## src/rtl/tick_generator_bank_pkg.sv

```systemverilog
// Shared definitions for the tick generator bank: channel-select width, divisor clamp, mode encoding.
// Latency: n/a (declarations only).
// Backpressure: n/a.
package tick_gen_defs;

    // Smallest effective divisor; a programmed divisor of 0 behaves as this value.
    localparam int DIV_MIN = 1;

    // Channel run mode.
    typedef enum logic {
        MODE_PERIODIC = 1'b0,
        MODE_ONESHOT  = 1'b1
    } mode_e;

    // Width of the channel-select field; never less than one bit so a single-channel bank still has a port.
    function automatic int ch_width(input int channels);
        return (channels > 1) ? $clog2(channels) : 1;
    endfunction

endpackage

```

## src/rtl/tick_generator_bank_channel.sv

```systemverilog
// One programmable channel: counts base ticks and pulses tick / toggles level when the divisor expires.
// Latency: tick and level change 1 clk after the expiring base tick; config writes take effect next clk.
// Backpressure: none; a write is accepted every cycle and overrides a coincident expiry.
module tick_channel
    import tick_gen_defs::*;
#(
    parameter int               WIDTH       = 32,
    parameter logic [WIDTH-1:0] DEFAULT_DIV = WIDTH'(1000000),
    parameter logic             DEFAULT_EN  = 1'b0
) (
    input  logic             clk,
    input  logic             rst,
    input  logic             base_tick,
    input  logic             wr,
    input  logic [WIDTH-1:0] div_in,
    input  logic             en_in,
    input  logic             oneshot_in,
    output logic             tick,
    output logic             level,
    output logic             active
);

    logic [WIDTH-1:0] r_div;
    logic [WIDTH-1:0] r_cnt;
    logic             r_en;
    mode_e            r_mode;
    logic             r_tick;
    logic             r_level;

    logic [WIDTH-1:0] w_last;
    logic             w_expire;

    // Terminal count is div-1, with div=0 clamped to DIV_MIN so the counter can never run past it.
    assign w_last   = (r_div > WIDTH'(DIV_MIN)) ? (r_div - WIDTH'(DIV_MIN)) : '0;
    assign w_expire = (r_cnt == w_last);

    // Channel state: a config write wins over everything except reset, including an expiry on the same edge.
    always_ff @(posedge clk) begin
        if (rst) begin
            r_div   <= DEFAULT_DIV;
            r_en    <= DEFAULT_EN;
            r_mode  <= MODE_PERIODIC;
            r_cnt   <= '0;
            r_tick  <= 1'b0;
            r_level <= 1'b0;
        end else if (wr) begin
            r_div   <= div_in;
            r_en    <= en_in;
            r_mode  <= oneshot_in ? MODE_ONESHOT : MODE_PERIODIC;
            r_cnt   <= '0;
            r_tick  <= 1'b0;
        end else if (base_tick && r_en) begin
            if (w_expire) begin
                r_cnt   <= '0;
                r_tick  <= 1'b1;
                r_level <= ~r_level;
                if (r_mode == MODE_ONESHOT) begin
                    r_en <= 1'b0;
                end
            end else begin
                r_cnt  <= r_cnt + WIDTH'(1);
                r_tick <= 1'b0;
            end
        end else begin
            r_tick <= 1'b0;
        end
    end

    assign tick   = r_tick;
    assign level  = r_level;
    assign active = r_en;

endmodule

```

## src/rtl/tick_generator_bank.sv

```systemverilog
// Bank of runtime-programmable tick generators sharing one free-running base-tick prescaler.
// Latency: base_tick 1 clk after prescaler wrap; channel tick 1 clk after its expiring base tick.
// Backpressure: none; config writes accepted every cycle, writes to nonexistent channels are dropped.
module tick_generator_bank
    import tick_gen_defs::*;
#(
    parameter int                  CHANNELS    = 4,
    parameter int                  WIDTH       = 32,
    parameter int                  PRESCALE    = 100,
    parameter longint              DEFAULT_DIV = 1000000,
    parameter logic [CHANNELS-1:0] DEFAULT_EN  = '0,
    localparam int                 CH_W        = ch_width(CHANNELS)
) (
    input  logic                clk,
    input  logic                rst,
    input  logic                cfg_we,
    input  logic [CH_W-1:0]     cfg_ch,
    input  logic [WIDTH-1:0]    cfg_div,
    input  logic                cfg_en,
    input  logic                cfg_oneshot,
    output logic                base_tick,
    output logic [CHANNELS-1:0] tick,
    output logic [CHANNELS-1:0] level,
    output logic [CHANNELS-1:0] active
);

    localparam int PRE_W = (PRESCALE > 1) ? $clog2(PRESCALE) : 1;

    logic [PRE_W-1:0]    r_pre_cnt;
    logic                r_base_tick;
    logic                w_pre_wrap;
    logic [CHANNELS-1:0] w_wr;

    assign w_pre_wrap = (r_pre_cnt == PRE_W'(PRESCALE - 1));

    // Free-running prescaler; base_tick is registered so it lands the cycle after the wrap count.
    always_ff @(posedge clk) begin
        if (rst) begin
            r_pre_cnt   <= '0;
            r_base_tick <= 1'b0;
        end else begin
            r_base_tick <= w_pre_wrap;
            r_pre_cnt   <= w_pre_wrap ? '0 : (r_pre_cnt + PRE_W'(1));
        end
    end

    assign base_tick = r_base_tick;

    // Decode the write strobe; selects at or beyond CHANNELS match nothing and are silently ignored.
    always_comb begin
        w_wr = '0;
        for (int i = 0; i < CHANNELS; i++) begin
            if (cfg_we && (cfg_ch == CH_W'(i))) begin
                w_wr[i] = 1'b1;
            end
        end
    end

    for (genvar g = 0; g < CHANNELS; g++) begin : g_ch
        tick_channel #(
            .WIDTH       (WIDTH),
            .DEFAULT_DIV (WIDTH'(DEFAULT_DIV)),
            .DEFAULT_EN  (DEFAULT_EN[g])
        ) u_ch (
            .clk        (clk),
            .rst        (rst),
            .base_tick  (r_base_tick),
            .wr         (w_wr[g]),
            .div_in     (cfg_div),
            .en_in      (cfg_en),
            .oneshot_in (cfg_oneshot),
            .tick       (tick[g]),
            .level      (level[g]),
            .active     (active[g])
        );
    end

endmodule

```

## config.mk

```make
export PLATFORM = asap7
export DESIGN_NAME = tick_generator_bank
export DESIGN_NICKNAME = d
export VERILOG_FILES = /design/src/rtl/tick_generator_bank_pkg.sv /design/src/rtl/tick_generator_bank_channel.sv /design/src/rtl/tick_generator_bank.sv
export SDC_FILE = /design/constraint.sdc
export NUM_CORES = 1
export LEC_CHECK = 0
export BUFFER_PORTS_ARGS = -buffer_cell BUFx4_ASAP7_75t_R
export CAP_MARGIN = 40
export CORE_MARGIN = 1.2
export CORE_UTILIZATION = 35
export CORNER = BC
export CTS_CLUSTER_SIZE = 10
export DETAILED_ROUTE_END_ITERATION = 10
export HOLD_SLACK_MARGIN = 6.0
export PLACE_DENSITY = 0.49
export SYNTH_ARGS = -nofsm -noshare
export SYNTH_HDL_FRONTEND = slang
export SYNTH_SLANG_ARGS = --single-unit
```

## constraint.sdc

```tcl
# times in ps, capacitances in fF
create_clock -name clk -period 440 [get_ports clk]
set_input_delay 66 -clock clk [delete_from_list [all_inputs] [get_ports clk]]
set_output_delay 66 -clock clk [all_outputs]
set_load 0.5 [all_outputs]
```

==> results of run 1 <==
==> worst max-delay path by stage <==
| stage | end | slack, ps | depth (start not counted) | startpoint |
|---|---|---|---|---|
| 6_report | g_ch[1].u_ch.r_cnt[23] | 41 | 9 | g_ch[1].u_ch.r_div[8] |
| 5_1_grt | g_ch[1].u_ch.r_cnt[23] | 32 | 9 | g_ch[1].u_ch.r_div[8] |
| 4_1_cts | g_ch[2].u_ch.r_cnt[15] | 50 | 10 | g_ch[2].u_ch.r_div[1] |
| 3_5_place_dp | g_ch[1].u_ch.r_cnt[3] | 49 | 9 | g_ch[1].u_ch.r_div[8] |
| 3_3_place_gp | g_ch[1].u_ch.r_cnt[20] | 53 | 9 | g_ch[1].u_ch.r_div[26] |
| 2_1_floorplan | g_ch[0].u_ch.r_cnt[30] | 85 | 10 | g_ch[0].u_ch.r_cnt[1] |
==> flip-flops by register name, summed over array words and instances (netlist names) <==
| register | cells |
|---|---|
| g_ch.u_ch.r_cnt | 128 |
| g_ch.u_ch.r_div | 128 |
| g_ch.u_ch.tick | 4 |
| g_ch.u_ch.active | 4 |
| base_tick | 1 |
| g_ch.u_ch.r_mode | 4 |
| g_ch.u_ch.level | 4 |
| r_pre_cnt | 7 |
==> final cells by class <==
type	count	area (um^2)	share of cell area (%)
clock buffers	31	9.51	3.19
clock inverters	1	0.146	0.0489
inverters	135	5.92	1.99
multi-input cells	1681	183	61.4
flip-flops and latches	280	81.6	27.4
well taps	261	7.61	2.55
repair buffers	105	10.1	3.41
==> power groups by stage <==
stage | clock, mW | combinational (mW) | sequential (mW)
2_1_floorplan | 0 | 0.300 | 1.05
3_3_place_gp | 0 | 0.351 | 1.06
3_5_place_dp | 0 | 0.352 | 1.06
4_1_cts | 1.04 | 0.353 | 1.03
5_1_grt | 1.07 | 0.367 | 1.03
6_report | 1.02 | 0.353 | 1.03
==> what timing repair did <==
| item | in CTS | in global routing |
|---|---|---|
| hold buffers | 1 | 0 |
| setup buffers | 0 | 0 |
| hold endpoints to repair | 1 | 0 |
==> worst max-delay path: cells and delay by family (launching register included) <==
kind | cells | cell delay, ps
flops | 1 | 54
compound gates | 2 | 87
simple gates | 6 | 217
xor+xnor | 1 | 18
==> metal layers <==
metal	wire [um]	global-route usage [%]
M2	3350	22.9
M3	3550	17.9
M4	431	1.35
M5	213	1.73
M6	0	0
M7	0	0
==> kinds of logic (layout without fill, tap and decap cells) <==
group                  after synthesis  after routing
AND/OR/NAND/NOR                   1098           1098
AO/OA/AOI/OAI                      430            430
buffers and inverters              296            272
flip-flops                         280            280
XOR/XNOR                           153            153
==> through the flow <==
| step | utilization, % | cell area, um^2 | setup WS [ps] | cells | power [mW] |
|---|---|---|---|---|---|
| floorplan | - | 283 | 85.4 | 2257 | 1.35 |
| global placement | 36.2 | 288 | 53.5 | 2461 | 1.41 |
| finish | 37.4 | 298 | 41.2 | 2494 | 2.40 |
| global route | 37.4 | 298 | 31.6 | 2494 | 2.47 |
| CTS | 37.4 | 298 | 50.4 | 2494 | 2.42 |
| detailed placement | 36.2 | 288 | 49.3 | 2461 | 1.41 |
==> layout by cell type (no fill, tap or decap), types with 8 or more instances in the layout <==
cell type	count
AND2x2	96
AND3x1	202
AND4x1	138
AND5x1	52
AO21x1	86
AO221x1	11
AO31x2	14
AO32x1	11
AOI211x1	8
AOI21x1	46
BUFx16f	28
BUFx3	49
BUFx4	51
DFFHQNx1	280
INVx1	134
NAND2x1	211
NAND3x1	41
NOR2x1	46
NOR3x1	15
OA211x2	128
OA21x2	31
OAI21x1	50
OR2x2	122
OR3x1	91
OR4x1	43
OR5x1	33
XNOR2x2	93
XOR2x2	59
==> metrics.md, run 1 <==
| Metric | Value |
|---|---|
| Status | `finished clean` |
| Synth area leaders | `DFFHQNx1 (29%), NAND2x1 (6.5%), AND3x1 (6.3%), OA211x2 (5.3%), XNOR2x2 (5.3%)` |
| Post-synthesis compound-gate area fraction | `18.5%` |
| Crit end category | `flop` |
| Clk pwr share | `around 42%` |
| Clk Latency, worst-skew pair | `approximately 77 ps` |
| Filler cell count | `a little under 4000` |
| IO Pins | `52` |
| Post-synthesis cell count | `around 2300` |
| Final cycle utilization of the critical path | `about 91%` |
| Register share of total power | `approximately 43%` |
| Port bufs | `between 50 and 60` |
| Largest family of logic cells by synthesized area | `simple AND/OR/NAND/NOR gates` |
| Netlist Area Pre-Place | `~280 um^2` |
| Hold Path Cell Cnt | `2` |
| Final setup fails | `0` |
| P_leak | `204 nW` |
| Post-synth cell types | `46` |
| Htree depth | `1` |
| Sequential cell area fraction in the yosys report | `between 20% and 30%` |
| Max-Cap Viols | `0` |
| Fin Setup TNS | `0 ps` |
| TritonCTS clock tree | `built` |
| Combinational share of power | `~15%` |
| Simple-Gate Fraction of Synth Area | `37.5%` |
| Grt total ovfl | `0` |
| P per Cell Area | `~8100 mW/mm^2` |
| CP Launch Type | `flop` |
| Die ar. | `about 950 um^2` |
| Synth Register Bits | `280` |
| RSZ-0062 raised after global routing | `false` |
| R2R Path End | `g_ch[1].u_ch.r_cnt[23]` |
| ANT nets after route | `0` |
| CP Class | `reg -> reg` |
| Std cell rows | `approximately 100` |
| Routed wire per std cell | `3.02 um` |
| Number of CTS-inserted buffers | `31` |
| Clk root buf | `BUFx8` |
| Mean number of vias per cell | `8.56` |
| Resize count post-CTS | `0` |
| Nets | `approximately 2300` |
| Via count | `around 21000` |
| Final Wtd Congestion | `a little over 0.6` |
| Layout cell share with drive strength beyond 1 | `between 30 and 40%` |
| Share of the synthesized area in the top cell type | `approximately 29%` |
| N_diodes | `0` |
| Cell Int Power | `around 1.8 mW` |
| Final number of hold-violating endpoints | `0` |
| Critical hold path startpoint | `cfg_div[2]` |
| Hold Crit Class | `in -> reg` |
| Worst Hold Endpoint | `g_ch[2].u_ch.r_div[2]` |
| Final Slew Violations | `0` |
| Max incr delay on CP | `54 ps` |
| WP data arrival | `470 ps` |
| Least-Margin Pin Slew | `178 ps` |
| Vias in the first global route | `roughly 19000` |
| Sink Count | `280` |
| Avg Cell Area, Syn | `about 0.13 um^2` |
| Slowest-stage cell, CP | `DFFHQNx1` |
| Reg2Reg Setup Slack | `a little over 40 ps` |
| Drt pass-1 iters | `4` |
| Initial Util | `35.5%` |
| Final WL | `7540 um` |
| Die Y | `approximately 30 um` |
| Core area | `796 um^2` |
| R2R Path Start | `g_ch[1].u_ch.r_div[8]` |
| Remaining DRCs | `0` |
| Main synth FF type | `DFFHQNx1` |
| Peak supply drop | `4700 uV` |
| Fmax | `2510 MHz` |
| GRT Total Usage | `under 10%` |
| Clock Path Buffers | `3` |
| Chip width | `a little over 30 um` |
| Most frequent cell after synthesis | `DFFHQNx1` |
| Critical path fanouts, max | `32` |
| WP data required | `between 500 and 600 ps` |
| Layout area overhead | `5.43%` |
| Initial DRC count | `around 540` |
| Worst-path cell chain | `AND3x1 -> AND5x2 -> NAND3x2 -> OA211x2 -> XNOR2x2 -> OR5x1 -> OR3x1 -> OA21x2 -> AND2x2` |
| Asr flop ratio synth | `0%` |
| Post-DP HPWL | `~5700 um` |
| Switching share of total power | `between 20 and 30%` |
| Slew HR | `44.4%` |
| Clock Skew | `between 8 and 9 ps` |
| Syn nets | `2296` |
| Period minus WS final | `between 300 and 400 ps` |
| Worst-path clk slew | `between 10 and 15 ps` |
| Adder-cell share of the synthesized area | `0%` |
| Largest net degree at the start of global routing | `58` |
| Worst r2r path cells | `9` |
| Hold_ws | `20.1 ps` |
| XOR/XNOR Fraction of Synth Area | `under 10%` |
| First-pass GRT wire length | `between 10000 and 15000 um` |
| Area leader, netlist | `DFFHQNx1` |
| Top post-synthesis cells by count | `DFFHQNx1 (280), NAND2x1 (211), AND3x1 (202), BUFx2 (141), AND4x1 (138)` |
| Switching power | `between 0.6 and 0.7 mW` |
| Synth warn | `1` |
Note: power is estimated with default switching activity, not from simulation.
==> run 2: changes to the inputs <==
- BUFFER_PORTS_ARGS: -buffer_cell BUFx4_ASAP7_75t_R -> -buffer_cell BUFx2_ASAP7_75t_R
- HOLD_SLACK_MARGIN: 6.0 -> unset
==> run 2 against run 1 <==
- worst hold slack lost 3.3 ps
- combinational power shrank 2%
- register-to-register slack lost 3 ps
- setup slack lost 2.5 ps
- cell count shrank 0.36%
- power shrank 0.25%
- critical path type unchanged
- critical endpoint is now g_ch[1].u_ch.r_cnt[8]
- highest routed layer is now M7
==> metrics.md, run 2 (same netlist as run 1, synthesis figures left out) <==
| Metric | Value |
|---|---|
| Nets | `2264 (-0.40%)` |
| R2R Path End | `g_ch[1].u_ch.r_cnt[8]` |
| P_leak | `200 nW (-1.5%)` |
| P per Cell Area | `8100 mW/mm^2 (+0.52%)` |
| Worst r2r path cells | `9 (unchanged)` |
| R2R Path Start | `g_ch[1].u_ch.r_div[8]` |
| Worst setup path endpoint | `g_ch[1].u_ch.r_cnt[8]` |
| Finished Layout Cells | `2485 (-0.36%)` |
| Number of CTS-inserted buffers | `31 (unchanged)` |
| Post-DP HPWL | `5670 um (-1.0%)` |
| Overall power | `2.39 mW (-0.25%)` |
| Final setup fails | `0 (unchanged)` |
| Critical Path Start | `g_ch[1].u_ch.r_div[8]` |
| Status | `finished clean` |
| Mean number of vias per cell | `8.56 (about the same)` |
| CP Class | `reg -> reg` |
| Die Y | `30.8 um (unchanged)` |
| Layout cell share with drive strength beyond 1 | `31.7% (-0.28 points)` |
| Hold Path Cell Cnt | `4 (+2)` |
| Least-Margin Pin Slew | `150 ps (-27.5 ps)` |
| WP data arrival | `473 ps (+3 ps)` |
| Layout area overhead | `4.62%` |
| WP data required | `512 ps (about the same)` |
| Reg2Reg Setup Slack | `39 ps (-3 ps)` |
| Core area | `796 um^2 (unchanged)` |
| Std cell rows | `104 (unchanged)` |
| Fmax | `2490 MHz (-0.63%)` |
| Drt pass-1 iters | `4 (unchanged)` |
| Vias in the first global route | `18455 (-0.60%)` |
| Port bufs | `51 (unchanged)` |
| Most frequent cells in the layout | `DFFHQNx1 (280), NAND2x1 (211), AND3x1 (202)` |
| Setup bufs post-CTS | `0 (unchanged)` |
| Critical path fanouts, max | `32 (unchanged)` |
| Hold Crit Class | `in -> reg` |
| Final WL | `7460 um (-1.1%)` |
| Remaining DRCs | `0 (unchanged)` |
| Max-Cap Viols | `0 (unchanged)` |
| CTS Hold Buffers Added | `1 (unchanged)` |
| Sink Count | `280 (unchanged)` |
| Commonest non-fill, non-tap cell in the layout | `DFFHQNx1` |
| GRT Total Usage | `9.02% (-0.047 points)` |
| TritonCTS clock tree | `built` |
| Grt total ovfl | `0 (unchanged)` |
| Worst-path clk slew | `9 ps (about the same)` |
| N_diodes | `0 (unchanged)` |
| DP Area | `286 um^2 (-0.88%)` |
| Final Wtd Congestion | `0.597 (-1.3%)` |
| Initial Util | `35.5% (unchanged)` |
| IO Pins | `52 (unchanged)` |
| Peak supply drop | `6050 uV (+29%)` |
| Routed wire per std cell | `3.00 um (-0.78%)` |
| Die ar. | `949 um^2 (unchanged)` |
| Largest net degree at the start of global routing | `61 (+5.2%)` |
| Crit end category | `flop` |
| Largest registers | `g_ch.u_ch.r_cnt (128), g_ch.u_ch.r_div (128), r_pre_cnt (7)` |
| Period minus WS final | `401 ps (+2.54 ps)` |
| Final Slew Violations | `0 (unchanged)` |
| Final number of hold-violating endpoints | `0 (unchanged)` |
| Fin Setup TNS | `0 ps (unchanged)` |
| Slew HR | `53.0% (+8.6 points)` |
| Via count | `21268 (-0.44%)` |
| ANT nets after route | `0 (unchanged)` |
| Inst Count DP | `2451 (-0.41%)` |
| Clock Skew | `9.78 ps (+1.15 ps)` |
| CP Launch Type | `flop` |
| Clk root buf | `BUFx8` |
| Resize count post-CTS | `0 (unchanged)` |
| RSZ-0062 raised after global routing | `false` |
| Clk Latency, worst-skew pair | `79 ps (+2 ps)` |
| First-pass GRT wire length | `10900 um (-0.28%)` |
| Filler cell count | `3893 (+1.2%)` |
| Chip width | `30.8 um (unchanged)` |
| Initial DRC count | `593 (+10%)` |
| Final cycle utilization of the critical path | `91.2% (+0.58 points)` |
| Post-route cell area | `296 um^2 (-0.76%)` |
| Htree depth | `1 (unchanged)` |
| Clock Path Buffers | `3 (unchanged)` |
==> run 2: cell types whose count changed in the layout (fill, tap and decap cells not counted) <==
cell,delta
BUFx12f,+1
BUFx2,+51
BUFx6f,-3
BUFx3,-7
BUFx4,-51
==> run 2: routing by layer <==
metal	vias to the layer above	track usage, %	wire length [um]
M1	8069	-	-
M2	12053	22.6	3230
M3	1007	18.1	3570
M4	131	1.48	485
M5	6	1.47	159
M6	2	0	4
M7	-	0	3
==> run 2: worst min path at each step <==
stage | from | to | slack (ps)
after floorplan | r_pre_cnt[6] | r_pre_cnt[6] | 46
final | cfg_en | g_ch[2].u_ch.active | 17
after detailed placement | r_pre_cnt[4] | r_pre_cnt[4] | 48
after global placement | r_pre_cnt[4] | r_pre_cnt[4] | 47
after global routing | cfg_en | g_ch[2].u_ch.active | 12
after CTS | cfg_en | g_ch[2].u_ch.active | 11
==> run 2: report_power, final <==
group | total (mW) | internal [mW] | leakage, nW | switching [mW]
registers | 1.03 | 0.996 | 44.9 | 0.0373
logic | 0.346 | 0.168 | 146 | 0.178
clock network | 1.02 | 0.624 | 9.72 | 0.392
==> run 2: area by class of cell <==
class,instances,area (um^2),area share [%]
flip-flops and latches,280,81.6,27.6
clock inverters,1,0.146,0.0493
repair buffers,96,7.87,2.66
clock buffers,31,9.51,3.22
multi-input cells,1681,183,61.9
well taps,261,7.61,2.57
inverters,135,5.92,2.00
==> run 2: critical path, cell delays in order (launching register included) <==
cell and delay (ps):
DFFHQNx1 53, AND3x1 38, AND5x2 53, NAND3x2 31
OA211x2 41, XNOR2x2 18, OR5x1 38, OR3x1 29
OA21x2 45, AND2x2 31
==> run 2: per-stage QoR <==
step | setup WS, ps | hold slack, ps | utilization [%]
after global placement | 50.1 | 46.9 | 35.9
after floorplan | 85.4 | 45.7 | -
after detailed placement | 47.2 | 47.9 | 35.9
after global routing | 30.6 | 11.6 | 37.1
final | 38.7 | 16.7 | 37.1
after CTS | 44.7 | 11.4 | 37.1
